**config.mk**
```make
export PLATFORM = asap7
export DESIGN_NAME = posit_encoder
export DESIGN_NICKNAME = d
export VERILOG_FILES = /design/src/rtl/posit_encoder.sv
export SDC_FILE = /design/constraint.sdc
export NUM_CORES = 1
export LEC_CHECK = 0
export ABC_AREA = 1
export ABC_CLOCK_PERIOD_IN_PS = 360
export BUFFER_PORTS_ARGS = -buffer_cell BUFx2_ASAP7_75t_R
export CORE_ASPECT_RATIO = 1.75
export CORE_MARGIN = 3
export CORE_UTILIZATION = 61
export CORNER = TC
export DETAILED_ROUTE_END_ITERATION = 10
export GPL_TIMING_DRIVEN = 0
export PLACE_DENSITY = 0.85
export SYNTH_ARGS = -nofsm -noshare
export SYNTH_HDL_FRONTEND = slang
export SYNTH_SLANG_ARGS = --single-unit
export TNS_END_PERCENT = 5
```
**constraint.sdc**
```tcl
# times in ps, capacitances in fF
create_clock -name clk -period 360 [get_ports clk]
set_input_delay 54 -clock clk [delete_from_list [all_inputs] [get_ports clk]]
set_output_delay 54 -clock clk [all_outputs]
set_load 2 [all_outputs]
```
**src/rtl/posit_encoder.sv**
```systemverilog
// posit_encoder
//   Packs decoded posit fields (sign, regime value k, 3-bit exponent,
//   mantissa with hidden bit at bit 31, ZERO/NAR flags) into a 32-bit
//   posit word, es = 3. The result is sign-magnitude, i.e. the exact
//   inverse of the posit decoder; no two's complement is applied.
//
//   Build option: define POSIT_ENC_ROUND_EN for round-to-nearest-even
//   with saturation at maxpos; leave it undefined for truncation. Latency
//   is the same in both builds.
//
// Ports
//   clk        system clock, rising edge
//   rst        asynchronous active-low reset
//   start      request, sampled only in IDLE
//   received   consumer has taken the result, sampled only in DONE
//   sign       sign bit, copied to posit bit 31
//   k          signed regime value, clamped to [-30, 30]
//   exp_value  exponent field
//   mantissa   {hidden 1, fraction[30:0]}; bit 31 is ignored
//   ZERO       encode zero
//   NAR        encode NaR (wins over ZERO)
//   posit_num  encoded posit, registered
//   done       result valid, held until received
module posit_encoder (
  input  logic              clk,
  input  logic              rst,
  input  logic              start,
  input  logic              received,
  input  logic              sign,
  input  logic signed [5:0] k,
  input  logic [2:0]        exp_value,
  input  logic [31:0]       mantissa,
  input  logic              ZERO,
  input  logic              NAR,
  output logic [31:0]       posit_num,
  output logic              done
);

  typedef enum logic [2:0] {
    IDLE   = 3'd0,
    CHECK  = 3'd1,
    REGIME = 3'd2,
    TERM   = 3'd3,
    PACK   = 3'd4,
    ROUND  = 3'd5,
    DONE   = 3'd6
  } state_t;

  localparam logic [63:0] ACC_MSB = 64'h8000_0000_0000_0000;

  state_t             state_r;
  state_t             state_s;
  logic               chk_cyc_r;
  logic               sign_r;
  logic signed [5:0]  k_r;
  logic [2:0]         exp_r;
  logic [30:0]        frac_r;
  logic               zero_r;
  logic               nar_r;
  logic [63:0]        acc_r;
  logic [6:0]         pos_r;
  logic [5:0]         cnt_r;
  logic               rbit_r;
  logic signed [5:0]  k_clamp_s;
  logic [30:0]        body_s;
  logic [30:0]        rounded_s;
`ifdef POSIT_ENC_ROUND_EN
  logic               guard_s;
  logic               sticky_s;
  logic               round_up_s;
`endif

  // Clamp the incoming regime value to the representable range [-30, 30].
  always_comb begin
    k_clamp_s = k;
    if (k < -6'sd30) begin
      k_clamp_s = -6'sd30;
    end else if (k > 6'sd30) begin
      k_clamp_s = 6'sd30;
    end else begin
      k_clamp_s = k;
    end
  end

  // Final body: rounded (nearest-even, saturating at maxpos) or truncated.
  always_comb begin
    body_s = acc_r[63:33];
`ifdef POSIT_ENC_ROUND_EN
    guard_s    = acc_r[32];
    sticky_s   = |acc_r[31:0];
    // An all-ones body is maxpos; rounding it up would wrap, so hold it.
    round_up_s = guard_s & (sticky_s | body_s[0]) & ~(&body_s);
    rounded_s  = body_s + {30'd0, round_up_s};
`else
    rounded_s  = body_s;
`endif
  end

  // Next-state logic.
  always_comb begin
    state_s = state_r;
    case (state_r)
      IDLE: begin
        if (start) state_s = CHECK;
        else       state_s = IDLE;
      end
      CHECK: begin
        // First CHECK cycle registers the regime setup; the decision follows.
        if (!chk_cyc_r)           state_s = CHECK;
        else if (nar_r || zero_r) state_s = DONE;
        else                      state_s = REGIME;
      end
      REGIME: begin
        if (cnt_r == 6'd1) state_s = TERM;
        else               state_s = REGIME;
      end
      TERM:    state_s = PACK;
      PACK:    state_s = ROUND;
      ROUND:   state_s = DONE;
      DONE: begin
        if (received) state_s = IDLE;
        else          state_s = DONE;
      end
      default: state_s = IDLE;
    endcase
  end

  // State register.
  always_ff @(posedge clk or negedge rst) begin
    if (!rst) state_r <= IDLE;
    else      state_r <= state_s;
  end

  // Input latch, regime serialiser, packing and registered outputs.
  always_ff @(posedge clk or negedge rst) begin
    if (!rst) begin
      chk_cyc_r <= 1'b0;
      sign_r    <= 1'b0;
      k_r       <= 6'sd0;
      exp_r     <= 3'd0;
      frac_r    <= 31'd0;
      zero_r    <= 1'b0;
      nar_r     <= 1'b0;
      acc_r     <= 64'd0;
      pos_r     <= 7'd0;
      cnt_r     <= 6'd0;
      rbit_r    <= 1'b0;
      posit_num <= 32'd0;
      done      <= 1'b0;
    end else begin
      case (state_r)
        IDLE: begin
          chk_cyc_r <= 1'b0;
          if (start) begin
            sign_r <= sign;
            k_r    <= k_clamp_s;
            exp_r  <= exp_value;
            // Bit 31 is the implied hidden one and carries no information.
            frac_r <= mantissa[30:0] | {30'd0, mantissa[31] & 1'b0};
            zero_r <= ZERO;
            nar_r  <= NAR;
          end
        end
        CHECK: begin
          if (!chk_cyc_r) begin
            chk_cyc_r <= 1'b1;
            acc_r     <= 64'd0;
            pos_r     <= 7'd0;
            if (k_r >= 6'sd0) begin
              cnt_r  <= $unsigned(k_r + 6'sd1);
              rbit_r <= 1'b1;
            end else begin
              cnt_r  <= $unsigned(-k_r);
              rbit_r <= 1'b0;
            end
          end else if (nar_r) begin
            posit_num <= 32'h8000_0000;
            done      <= 1'b1;
          end else if (zero_r) begin
            posit_num <= 32'h0000_0000;
            done      <= 1'b1;
          end
        end
        REGIME: begin
          // acc starts cleared, so only 1 bits need writing.
          if (rbit_r) acc_r <= acc_r | (ACC_MSB >> pos_r);
          pos_r <= pos_r + 7'd1;
          cnt_r <= cnt_r - 6'd1;
        end
        TERM: begin
          if (!rbit_r) acc_r <= acc_r | (ACC_MSB >> pos_r);
          pos_r <= pos_r + 7'd1;
        end
        PACK: begin
          acc_r <= acc_r | ({exp_r, frac_r, 30'd0} >> pos_r);
        end
        ROUND: begin
          posit_num <= {sign_r, rounded_s};
          done      <= 1'b1;
        end
        DONE: begin
          if (received) done <= 1'b0;
        end
        default: begin
          done <= 1'b0;
        end
      endcase
    end
  end

endmodule

```
**asap7_excerpts/config.mk**
```make
# Excerpt of asap7/config.mk
# A value set with ?= is a default, which the design's own settings replace.
export DONT_USE_CELLS          = *x1p*_ASAP7* *xp*_ASAP7*
export DONT_USE_CELLS          += SDF* ICG*
export PLACE_DENSITY ?= 0.60
export MIN_ROUTING_LAYER       ?= M2
export MIN_CLK_ROUTING_LAYER   ?= M4
export MAX_ROUTING_LAYER       ?= M7
```
**asap7_excerpts/tech.lef**
```lef
# Excerpt of asap7/lef/asap7_tech_1x_201209.lef
LAYER M1
  TYPE ROUTING ;
  DIRECTION VERTICAL ;
  PITCH 0.036 ;
  WIDTH 0.018 ;
END M1
LAYER M2
  TYPE ROUTING ;
  DIRECTION HORIZONTAL ;
  WIDTH 0.018 ;
  PITCH 0.045 0.036 ;
END M2
LAYER M3
  TYPE ROUTING ;
  DIRECTION VERTICAL ;
  PITCH 0.036 ;
  WIDTH 0.018 ;
END M3
LAYER M4
  TYPE ROUTING ;
  DIRECTION HORIZONTAL ;
  PITCH 0.048 ;
  WIDTH 0.024 ;
END M4
LAYER M5
  TYPE ROUTING ;
  DIRECTION VERTICAL ;
  PITCH 0.048 ;
  WIDTH 0.024 ;
END M5
LAYER M6
  TYPE ROUTING ;
  DIRECTION HORIZONTAL ;
  PITCH 0.064 ;
  WIDTH 0.032 ;
END M6
LAYER M7
  TYPE ROUTING ;
  DIRECTION VERTICAL ;
  PITCH 0.064 ;
  WIDTH 0.032 ;
  TYPE ROUTING ;
  DIRECTION VERTICAL ;
END M7
# Excerpt of asap7/lef/asap7sc7p5t_28_R_1x_220121a.lef
SITE asap7sc7p5t
  CLASS CORE ;
  SIZE 0.054 BY 0.270 ;
END asap7sc7p5t
```
**asap7_excerpts/setRC.tcl**
```tcl
# Excerpt of asap7/setRC.tcl
# kohm/um and fF/um, for estimates until the routed wires are extracted.
set_layer_rc -layer M2 -resistance 4.62311E-02 -capacitance 1.84542E-01
set_layer_rc -layer M3 -resistance 3.63251E-02 -capacitance 1.53955E-01
set_layer_rc -layer M4 -resistance 2.03083E-02 -capacitance 1.89434E-01
set_layer_rc -layer M5 -resistance 1.93005E-02 -capacitance 1.71593E-01
set_layer_rc -layer M6 -resistance 1.18619E-02 -capacitance 1.76146E-01
set_layer_rc -layer M7 -resistance 1.25311E-02 -capacitance 1.47030E-01
set_wire_rc -signal -resistance 3.23151E-02 -capacitance 1.73323E-01
set_wire_rc -clock -resistance 5.13971E-02 -capacitance 1.44549E-01
```
**asap7_excerpts/cells.lib**
```liberty
/* Excerpt of the cell library that the flow read, with its values unchanged. Cells: for some kinds
   of gate, the type with the most total area after synthesis. It also covers part of the worst
   setup path after layout. Delay tables are given for some arcs of that path. Further tables are
   examples, with their first few index points only. All files have the units and conditions of the
   first. Other cells, attributes and tables are omitted. */
/* asap7/lib/NLDM/asap7sc7p5t_AO_RVT_TT_nldm_211120.lib.gz */
library (asap7sc7p5t_AO_RVT_TT_nldm_211120) {
  delay_model : table_lookup;
  capacitive_load_unit (1,ff);
  leakage_power_unit : "1pW";
  time_unit : "1ps";
  voltage_unit : "1V";
  input_threshold_pct_fall : 50;
  input_threshold_pct_rise : 50;
  nom_temperature : 25;
  nom_voltage : 0.7;
  output_threshold_pct_fall : 50;
  output_threshold_pct_rise : 50;
  slew_lower_threshold_pct_fall : 10;
  slew_lower_threshold_pct_rise : 10;
  slew_upper_threshold_pct_fall : 90;
  slew_upper_threshold_pct_rise : 90;
  operating_conditions (PVT_0P7V_25C) {
    process : 1;
    temperature : 25;
    voltage : 0.7;
  }
  lu_table_template (delay_template_7x7_x1) {
    variable_1 : input_net_transition;
    variable_2 : total_output_net_capacitance;
  }
  cell (AOI21x1_ASAP7_75t_R) {
    area : 0.11664;
    leakage_power () {
      value : 126.959;
    }
    pin (Y) {
      direction : output;
      function : "(!A1 * !B) + (!A2 * !B)";
      timing () {
        related_pin : "A1";
        timing_sense : negative_unate;
        timing_type : combinational;
        cell_fall (delay_template_7x7_x1) {
          index_1 ("5, 10, 20, 40, 80, 160, 320");
          index_2 ("0.36, 0.72, 1.44, 2.88, 5.76, 11.52, 23.04");
          values ( \
            "6.9247, 8.00895, 10.1289, 14.2799, 22.5099, 38.838, 71.5147", \
            "8.50124, 9.59464, 11.6793, 15.8575, 24.0835, 40.409, 73.1227", \
            "10.8871, 12.3065, 14.8763, 19.2206, 27.3657, 43.7184, 76.4218", \
            "13.9507, 15.9235, 19.3821, 25.0564, 34.2292, 50.5157, 82.9706", \
            "17.9599, 20.5863, 25.2465, 32.6864, 45.0458, 64.0724, 96.4819", \
            "23.1879, 26.6457, 32.806, 42.8356, 59.5936, 84.6131, 123.871", \
            "29.6373, 34.2868, 42.3219, 55.9951, 78.002, 112.476, 164.129" \
          );
        }
      }
    }
    pin (A1) {
      direction : input;
      capacitance : 1.11252;
      rise_capacitance : 1.09883;
      fall_capacitance : 1.11252;
    }
    pin (A2) {
      direction : input;
      capacitance : 0.963289;
      rise_capacitance : 0.963289;
      fall_capacitance : 0.962465;
    }
    pin (B) {
      direction : input;
      capacitance : 1.13437;
      rise_capacitance : 1.13437;
      fall_capacitance : 1.1324;
    }
  }
}
/* asap7/lib/NLDM/asap7sc7p5t_INVBUF_RVT_TT_nldm_220122.lib.gz */
library (asap7sc7p5t_INVBUF_RVT_TT_nldm_211120) {
  lu_table_template (delay_template_7x7_x1) {
    variable_1 : input_net_transition;
    variable_2 : total_output_net_capacitance;
  }
  cell (BUFx12f_ASAP7_75t_R) {
    area : 0.26244;
    pin (Y) {
      direction : output;
      function : "A";
      timing () {
        related_pin : "A";
        timing_sense : positive_unate;
        timing_type : combinational;
        cell_rise (delay_template_7x7_x1) {
          index_1 ("5, 10, 20, 40, 80, 160, 320");
          index_2 ("5.76, 11.52, 23.04, 46.08, 92.16, 184.32, 368.64");
          values ( \
            "15.1862, 17.7752, 22.2719, 30.6077, 46.8387, 79.0733, 143.455", \
            "16.961, 19.547, 24.0485, 32.4115, 48.6556, 80.9249, 145.258", \
            "20.194, 22.7676, 27.2723, 35.6106, 51.8465, 84.1, 148.491", \
            "25.062, 27.7024, 32.2982, 40.6709, 56.8764, 89.1262, 153.534", \
            "31.7529, 34.5034, 39.1339, 47.5545, 63.868, 96.2138, 160.479", \
            "40.5799, 43.5814, 48.4611, 56.9025, 73.1442, 105.411, 169.9", \
            "51.7309, 55.1891, 60.4784, 69.1332, 85.4139, 117.54, 181.874" \
          );
        }
      }
    }
    pin (A) {
      direction : input;
      capacitance : 2.34288;
      rise_capacitance : 2.34288;
      fall_capacitance : 2.34141;
    }
  }
}
/* asap7/lib/NLDM/asap7sc7p5t_OA_RVT_TT_nldm_211120.lib.gz */
library (asap7sc7p5t_OA_RVT_TT_nldm_211120) {
  cell (OAI21x1_ASAP7_75t_R) {
    area : 0.11664;
    leakage_power () {
      value : 140.085;
    }
    pin (Y) {
      direction : output;
      function : "(!A1 * !A2) + (!B)";
    }
    pin (A1) {
      direction : input;
      capacitance : 1.1124;
      rise_capacitance : 1.1124;
      fall_capacitance : 1.09705;
    }
    pin (A2) {
      direction : input;
      capacitance : 0.952497;
      rise_capacitance : 0.952497;
      fall_capacitance : 0.952422;
    }
    pin (B) {
      direction : input;
      capacitance : 1.25069;
      rise_capacitance : 1.24855;
      fall_capacitance : 1.25069;
    }
  }
}
/* asap7/lib/NLDM/asap7sc7p5t_SEQ_RVT_TT_nldm_220123.lib */
library (asap7sc7p5t_SEQ_RVT_TT_nldm_220123) {
  power_lut_template (passive_power_template_7x1) {
    variable_1 : input_transition_time;
  }
  cell (DFFASRHQNx1_ASAP7_75t_R) {
    area : 0.37908;
    leakage_power () {
      value : 288.555;
    }
    pin (QN) {
      direction : output;
      function : "IQN";
    }
    pin (CLK) {
      direction : input;
      capacitance : 0.462899;
      rise_capacitance : 0.462899;
      fall_capacitance : 0.461096;
      internal_power () {
        when : "(!D * !RESETN * !SETN * !QN)";
        rise_power (passive_power_template_7x1) {
          index_1 ("5, 10, 20");
          values ( \
            "0.267014, 0.264108, 0.259228" \
          );
        }
      }
    }
    pin (D) {
      direction : input;
      capacitance : 0.561679;
      rise_capacitance : 0.561679;
      fall_capacitance : 0.558755;
    }
    pin (RESETN) {
      direction : input;
      capacitance : 0.73979;
      rise_capacitance : 0.73979;
      fall_capacitance : 0.737324;
    }
    pin (SETN) {
      direction : input;
      capacitance : 1.07945;
      rise_capacitance : 1.07724;
      fall_capacitance : 1.07945;
    }
    ff (IQN,IQNN) {
      clear : "!SETN";
      clocked_on : "CLK";
      next_state : "!D";
      preset : "!RESETN";
    }
  }
}
/* asap7/lib/NLDM/asap7sc7p5t_SIMPLE_RVT_TT_nldm_211120.lib.gz */
library (asap7sc7p5t_SIMPLE_RVT_TT_nldm_211120) {
  cell (NAND2x1_ASAP7_75t_R) {
    area : 0.08748;
    leakage_power () {
      value : 91.2355;
    }
    pin (Y) {
      direction : output;
      function : "(!A) + (!B)";
    }
    pin (A) {
      direction : input;
      capacitance : 0.990183;
      rise_capacitance : 0.990183;
      fall_capacitance : 0.953971;
    }
    pin (B) {
      direction : input;
      capacitance : 0.990331;
      rise_capacitance : 0.988843;
      fall_capacitance : 0.990331;
    }
  }
  cell (NOR2x1_ASAP7_75t_R) {
    area : 0.08748;
    leakage_power () {
      value : 82.0628;
    }
    pin (Y) {
      direction : output;
      function : "(!A * !B)";
    }
    pin (A) {
      direction : input;
      capacitance : 1.00136;
      rise_capacitance : 0.963743;
      fall_capacitance : 1.00136;
    }
    pin (B) {
      direction : input;
      capacitance : 1.01718;
      rise_capacitance : 1.01718;
      fall_capacitance : 1.01471;
    }
  }
}
```
* Word level (Yosys, flattened, before mapping)
Index checks and enable logic that the tools add are counted.
Operators by class: add/subtract/negate cells 4, $lt $le $gt $ge 3, equal/unequal tests 13, shift-type cells 2, multiplexer cells 28, bitwise operators 4, reductions and logical operators 16
Operator list (number):
- $pmux 64 s4 | 1
- $mux 64 | 3
- $or 64x64->64 | 2
- $mux 32 | 3
- $pmux 32 s2 | 1
- $shr 64x7->64 | 1
- $shr 64x7->64 const A | 1
- $mux 6 | 4
- $pmux 3 s7 | 1
- $pmux 7 s2 | 1
- $pmux 6 s2 | 1
- $ne 2x2->1 const B | 5
- $eq 3x3->1 const B | 3
- $mux 3 | 3
- $reduce_and 2->1 | 4
- $reduce_and 4->1 | 2
- $reduce_bool 2->1 | 4
- $add 7x1->7 const B | 1
- $mux 1 | 7
- $mux 7 | 1
- $add 6x2->6 const B | 1
- $eq 3x2->1 const B | 2
- $eq 6x1->1 const B | 1
- $ge 6x1->1 const B | 1
- other kinds (15) | 16
Word-level totals: register bits after elaboration 158, input bits 48, output and inout bits 33, logic and storage cells 84

* Depth between registers and ports, before layout
word-level depth 4, mapped depth 11, depth with buffers taken out 10

* Least setup slack after synthesis
OpenSTA, ideal clock, no wires.
path kind reg2reg, start point reg state_r[1], end point reg acc_r[36], setup time 28.5 ps, arrival time 266.0 ps, required time 331.5 ps, path slack 65.5 ps, stages on the path, launching flop included 11, buffers on the path 3, clock period less this slack 294.5 ps, cell sequence DFFASRHQNx1 > BUFx12f > INVx4 > NAND2x2 > NOR2x1 > OAI21x1 > AND3x1 > BUFx6f > BUFx12f > OAI21x1 > AOI21x1
Between the ends: longest elaborated chain between the ends 3, elaborated cells between the ends (all ways) 10, classes of those cells eq/ne (7); mux (1); reduce/logical (2)
RTL lines:
- start, declared | line 51 | state_t state_r;
- start signal, assigned | line 131 | else state_r <= state_s;
- $eq 3x2->1, or another cell as far along | line 151 | case (state_r)
- $reduce_bool 4->1 (no source line) or $ne 2x2->1 (tied branches)
- $reduce_and 4->1 (no source line)
- end signal, assigned | line 186 | if (rbit_r) acc_r <= acc_r | (ACC_MSB >> pos_r);
- end signal, assigned | line 191 | if (!rbit_r) acc_r <= acc_r | (ACC_MSB >> pos_r);
- end signal, assigned | line 195 | acc_r <= acc_r | ({exp_r, frac_r, 30'd0} >> pos_r);
- end, declared | line 60 | logic [63:0] acc_r;
Parallel ways exist; a longest one is shown, timed or not. A chain may end at the register's enable or synchronous reset.

* Worst setup path in the final report
start point reg state_r[1], end point reg acc_r[38]
The elaborated chain is that of the path after synthesis.

* The excerpt's cells in the synthesized netlist
Cells by type:
- DFFASRHQNx1 | number 122, area of all instances 46.248 um^2
- AOI21x1 | number 111, area of all instances 12.947 um^2
- OAI21x1 | number 87, area of all instances 10.148 um^2
- NOR2x1 | number 80, area of all instances 6.998 um^2
- NAND2x1 | number 77, area of all instances 6.736 um^2
- BUFx12f | number 2, area of all instances 0.525 um^2
- types not in the excerpt (30) | number 408, area of all instances 34.117 um^2
- total | number 887, area of all instances 117.719 um^2

* Cell delays on the worst setup path of the routed design
With extracted wires. A load is pins plus wire; the timer also models wire resistance, so a delay can differ from the table's value at that load.
Launch: path kind reg2reg, clock arrival at the launching flip-flop 83.7 ps
Arcs:
- DFFASRHQNx1 | timing arc CLK->QN, edges rise->rise, wire delay to the input 0.0 ps, input slew 15.5 ps, fanout 2, output load 4.81 fF, arc delay 77.8 ps, arrival at the output 161.5 ps
- BUFx12f | timing arc A->Y, edges rise->rise, wire delay to the input 0.4 ps, input slew 57.8 ps, fanout 10, output load 14.02 fF, arc delay 30.9 ps, arrival at the output 192.7 ps
- INVx4 | timing arc A->Y, edges rise->fall, wire delay to the input 1.1 ps, input slew 18.6 ps, fanout 3, output load 3.99 fF, arc delay 10.5 ps, arrival at the output 204.4 ps
- NAND2x2 | timing arc B->Y, edges fall->rise, wire delay to the input 0.2 ps, input slew 11.8 ps, fanout 4, output load 4.59 fF, arc delay 17.3 ps, arrival at the output 221.8 ps
- NOR2x1 | timing arc B->Y, edges rise->fall, wire delay to the input 0.7 ps, input slew 28.2 ps, fanout 3, output load 3.93 fF, arc delay 25.8 ps, arrival at the output 248.3 ps
- OAI21x1 | timing arc A2->Y, edges fall->rise, wire delay to the input 0.4 ps, input slew 38.1 ps, fanout 2, output load 2.34 fF, arc delay 24.9 ps, arrival at the output 273.6 ps
- NAND3x1 | timing arc B->Y, edges rise->fall, wire delay to the input 0.3 ps, input slew 31.6 ps, fanout 2, output load 4.20 fF, arc delay 24.3 ps, arrival at the output 298.3 ps
- INVx2 | timing arc A->Y, edges fall->rise, wire delay to the input 0.5 ps, input slew 35.4 ps, fanout 3, output load 3.64 fF, arc delay 20.7 ps, arrival at the output 319.5 ps
- BUFx4f | timing arc A->Y, edges rise->rise, wire delay to the input 0.2 ps, input slew 24.9 ps, fanout 10, output load 14.58 fF, arc delay 32.7 ps, arrival at the output 352.4 ps
- AOI21x1 | timing arc A1->Y, edges rise->fall, wire delay to the input 5.5 ps, input slew 42.4 ps, fanout 1, output load 1.03 fF, arc delay 17.7 ps, arrival at the output 375.6 ps
- AOI21x1 | timing arc A2->Y, edges fall->rise, wire delay to the input 0.1 ps, input slew 19.1 ps, fanout 1, output load 0.72 fF, arc delay 13.9 ps, arrival at the output 389.6 ps
End of the path: arrival time 389.6 ps, required time 421.0 ps, path slack 31.4 ps

==> flow_summary.ini <==
[synth]
syn_area_um2 = 118
synth_area_leaders = DFFASRHQNx1 39%, AOI21x1 11%, OAI21x1 8.6%
synth_top_area_share_pct = 39.3
synth_area_leader_cell = DFFASRHQNx1
synth_top_flop_cell = DFFASRHQNx1
ys_warn_count = 1
synthCells = 887
async_flop_share_pct = 100
yosysUniqueCellTypes = 36
seq_area_frac_synth_pct = 39.3
syn_area_per_cell_um2 = 0.133
synth_seq_cells = 122

[cells_and_area]
n_antenna_cell = 0
fin_nets = 1196
area_delta_synth_final_pct = 20.1
final_cell_mix = 154 x BUFx2, 126 x INVx1, 122 x DFFASRHQNx1, 122 x TIEHIx1, 111 x AOI21x1
stdcell_area_um2 = 141
drive_gt1_share_pct = 22.3
layout.cells.most_common = BUFx2

[pwr]
p_leak_nw = 93.1
peakVddDrop_mv = 8.65
power_mw = 3.25
power_density_nw_per_um2 = 23000

[detailed_routing]
wire_per_inst_um = 1.99
num_vias = 8526
wl_um = 2580
viasPerCell = 6.59
first_pass_iters = 4
wl_m3_um = 1490
wl_m4_um = 259
detail-route-antenna-nets = 0
wl_m2_um = 767
drcViolationCount = 0
drtIter0Drc = 159

[global_route]
grt_overflow_total = 0
grt_pass1_vias = 8127
grt_max_degree = 46
grt_pass1_wl_um = 4120
track_usage_pct = 7.95

[placement]
hpwlAfterDp_um = 2120
placed_cell_area_um2 = 133
port_buffers = 76
dp_slack_ps = 35.7
place.gp.congestion = 0.608

[sta]
final-hold-violation-count = 0
drv_slew = 0
min_period_over_period_pct = 91.3
holdWs_ps = 6.54
rsz0062_at_grt = false
skew_ps = 5.26
worst_slew_pin_slew_ps = 102
fin_crit_ps = 329
slew_headroom_pct = 68.1
max_freq_ghz = 3.04
finalWorstSetupSlack_ps = 31.4
setup_violations = 0
tns_ps = 0

[worst_setup_path]
critPathKind = flip-flop to flip-flop
crit_path_start_kind = flip-flop
rr_endpoint = acc_r[38]$_DFFE_PN0P_
worstReg2RegStart = state_r[1]$_DFF_PN0_
ff2ff_path_depth = 10
crit_arrival_ps = 390
cp_max_fo = 10
worstSetupEndpointType = flip-flop
r2r_setup_slack_ps = 31
required_ps = 421

[flow_run]
max-cap-violations = 0

[floorplanning]
io_pins = 81
die_w_um = 16.5
core_area_um2 = 190
rows = 67
die_h_um = 24.4
start_util_pct = 62.1
dieArea_um2 = 402

[cts]
h-tree-depth = 4
root_buffer = BUFx4
cts_tree = done
clock_sinks = 122
clock_latency_ps = 85
cts_inserted_buffers = 17
cts_resized = 0
ctsLongestPathBuffers = 2
clkTransAtPathRegs_ps = 16

[worst_hold_path]
min_path_type = input pin to flip-flop
hold_end = exp_r[2]$_DFFE_PN0P_
min-delay-start = exp_value[2]
hold_depth = 3

[status]
status = finished clean
## synthesized netlist by cell type (2+ instances only)
library cell / n
AND2x2: 11
AND2x4: 2
AND3x1: 17
AND5x1: 2
AO21x1: 80
AO32x1: 33
AOI21x1: 111
BUFx12f: 2
BUFx2: 36
BUFx3: 12
BUFx4f: 3
BUFx5: 2
BUFx6f: 5
DFFASRHQNx1: 122
INVx1: 126
INVx2: 3
INVx4: 2
NAND2x1: 77
NAND2x2: 4
NAND3x1: 13
NOR2x1: 80
NOR2x2: 5
NOR3x1: 9
OA21x2: 13
OAI21x1: 87
OAI22x1: 2
OR3x1: 12
OR4x1: 4
XOR2x2: 5
## cells by family after synthesis
logic type                synth area share, %
and+or+nand+nor                          19.8
xor gates and xnor gates                0.681
AOI/OAI and AO/OA                        30.4
other                                  0.0372
DFF                                      39.3
buffers and inverters                    9.75
## worst max-delay path, cell delays in order, from the launching register on
cell	delay, ps
DFFASRHQNx1	78
BUFx12f	31
INVx4	11
NAND2x2	17
NOR2x1	26
OAI21x1	25
NAND3x1	24
INVx2	21
BUFx4f	33
AOI21x1	18
AOI21x1	14
## worst max-delay path by stage
| stage | from | to | slack [ps] | cells after the start |
|---|---|---|---|---|
| after global routing | state_r[1]$_DFF_PN0_ | acc_r[40]$_DFFE_PN0P_ | 24 | 10 |
| after global placement | state_r[1]$_DFF_PN0_ | acc_r[52]$_DFFE_PN0P_ | 37 | 10 |
| after CTS | state_r[1]$_DFF_PN0_ | acc_r[54]$_DFFE_PN0P_ | 35 | 10 |
| final | state_r[1]$_DFF_PN0_ | acc_r[38]$_DFFE_PN0P_ | 31 | 10 |
| after detailed placement | state_r[1]$_DFF_PN0_ | acc_r[52]$_DFFE_PN0P_ | 36 | 10 |
| after floorplan | state_r[1]$_DFF_PN0_ | acc_r[36]$_DFFE_PN0P_ | 66 | 10 |
## per-layer routing
layer  part of all wire [%]  vias up  GRT usage [%]
M7                        0        -              0
M6                        0        0              0
M5                      2.3        0           1.93
M4                       10       47           3.34
M3                       58      391           19.0
M2                       30     4741           13.8
M1                        -     3347              -
## cell type report
cell class | instances | area (um2)
repair buffers | 121 | 9.56
fillers | 954 | 48.1
clock buffers | 19 | 3.78
plain buffers | 61 | 5.61
multi-input cells | 572 | 60.0
flip-flops and latches | 122 | 46.2
well taps | 134 | 3.91
inverters | 131 | 5.86
tie cells | 122 | 5.34
clock inverters | 12 | 1.11
## where the power goes
part           internal (mW)  leakage, nW  total (mW)  switching, mW
clock network          0.234         6.97       0.418          0.184
registers              0.667         20.7       0.781          0.115
logic                  0.776         65.4        2.05           1.27
total                   1.68         93.1        3.25           1.57
## registers in the layout, indices dropped and copies added, names as in the netlist
name / flops
acc_r: 31
chk_cyc_r: 1
cnt_r: 6
done: 1
exp_r: 3
frac_r: 28
k_r: 6
nar_r: 1
pos_r: 7
posit_num: 32
rbit_r: 1
sign_r: 1
state_r: 3
zero_r: 1
## through the flow
step / instances / utilization (%)
after CTS: 1294 / 74.6
after detailed placement: 1220 / 70.4
after global routing: 1294 / 74.6
after global placement: 1218 / 69.9
after floorplan: 1008 / -
final: 1294 / 74.6
## what timing repair did
item | in CTS | in global routing
hold buffers | 43 | 0
hold endpoints to repair | 71 | 0
setup buffers | 0 | 0
Note: power is estimated with default switching activity, not from simulation.
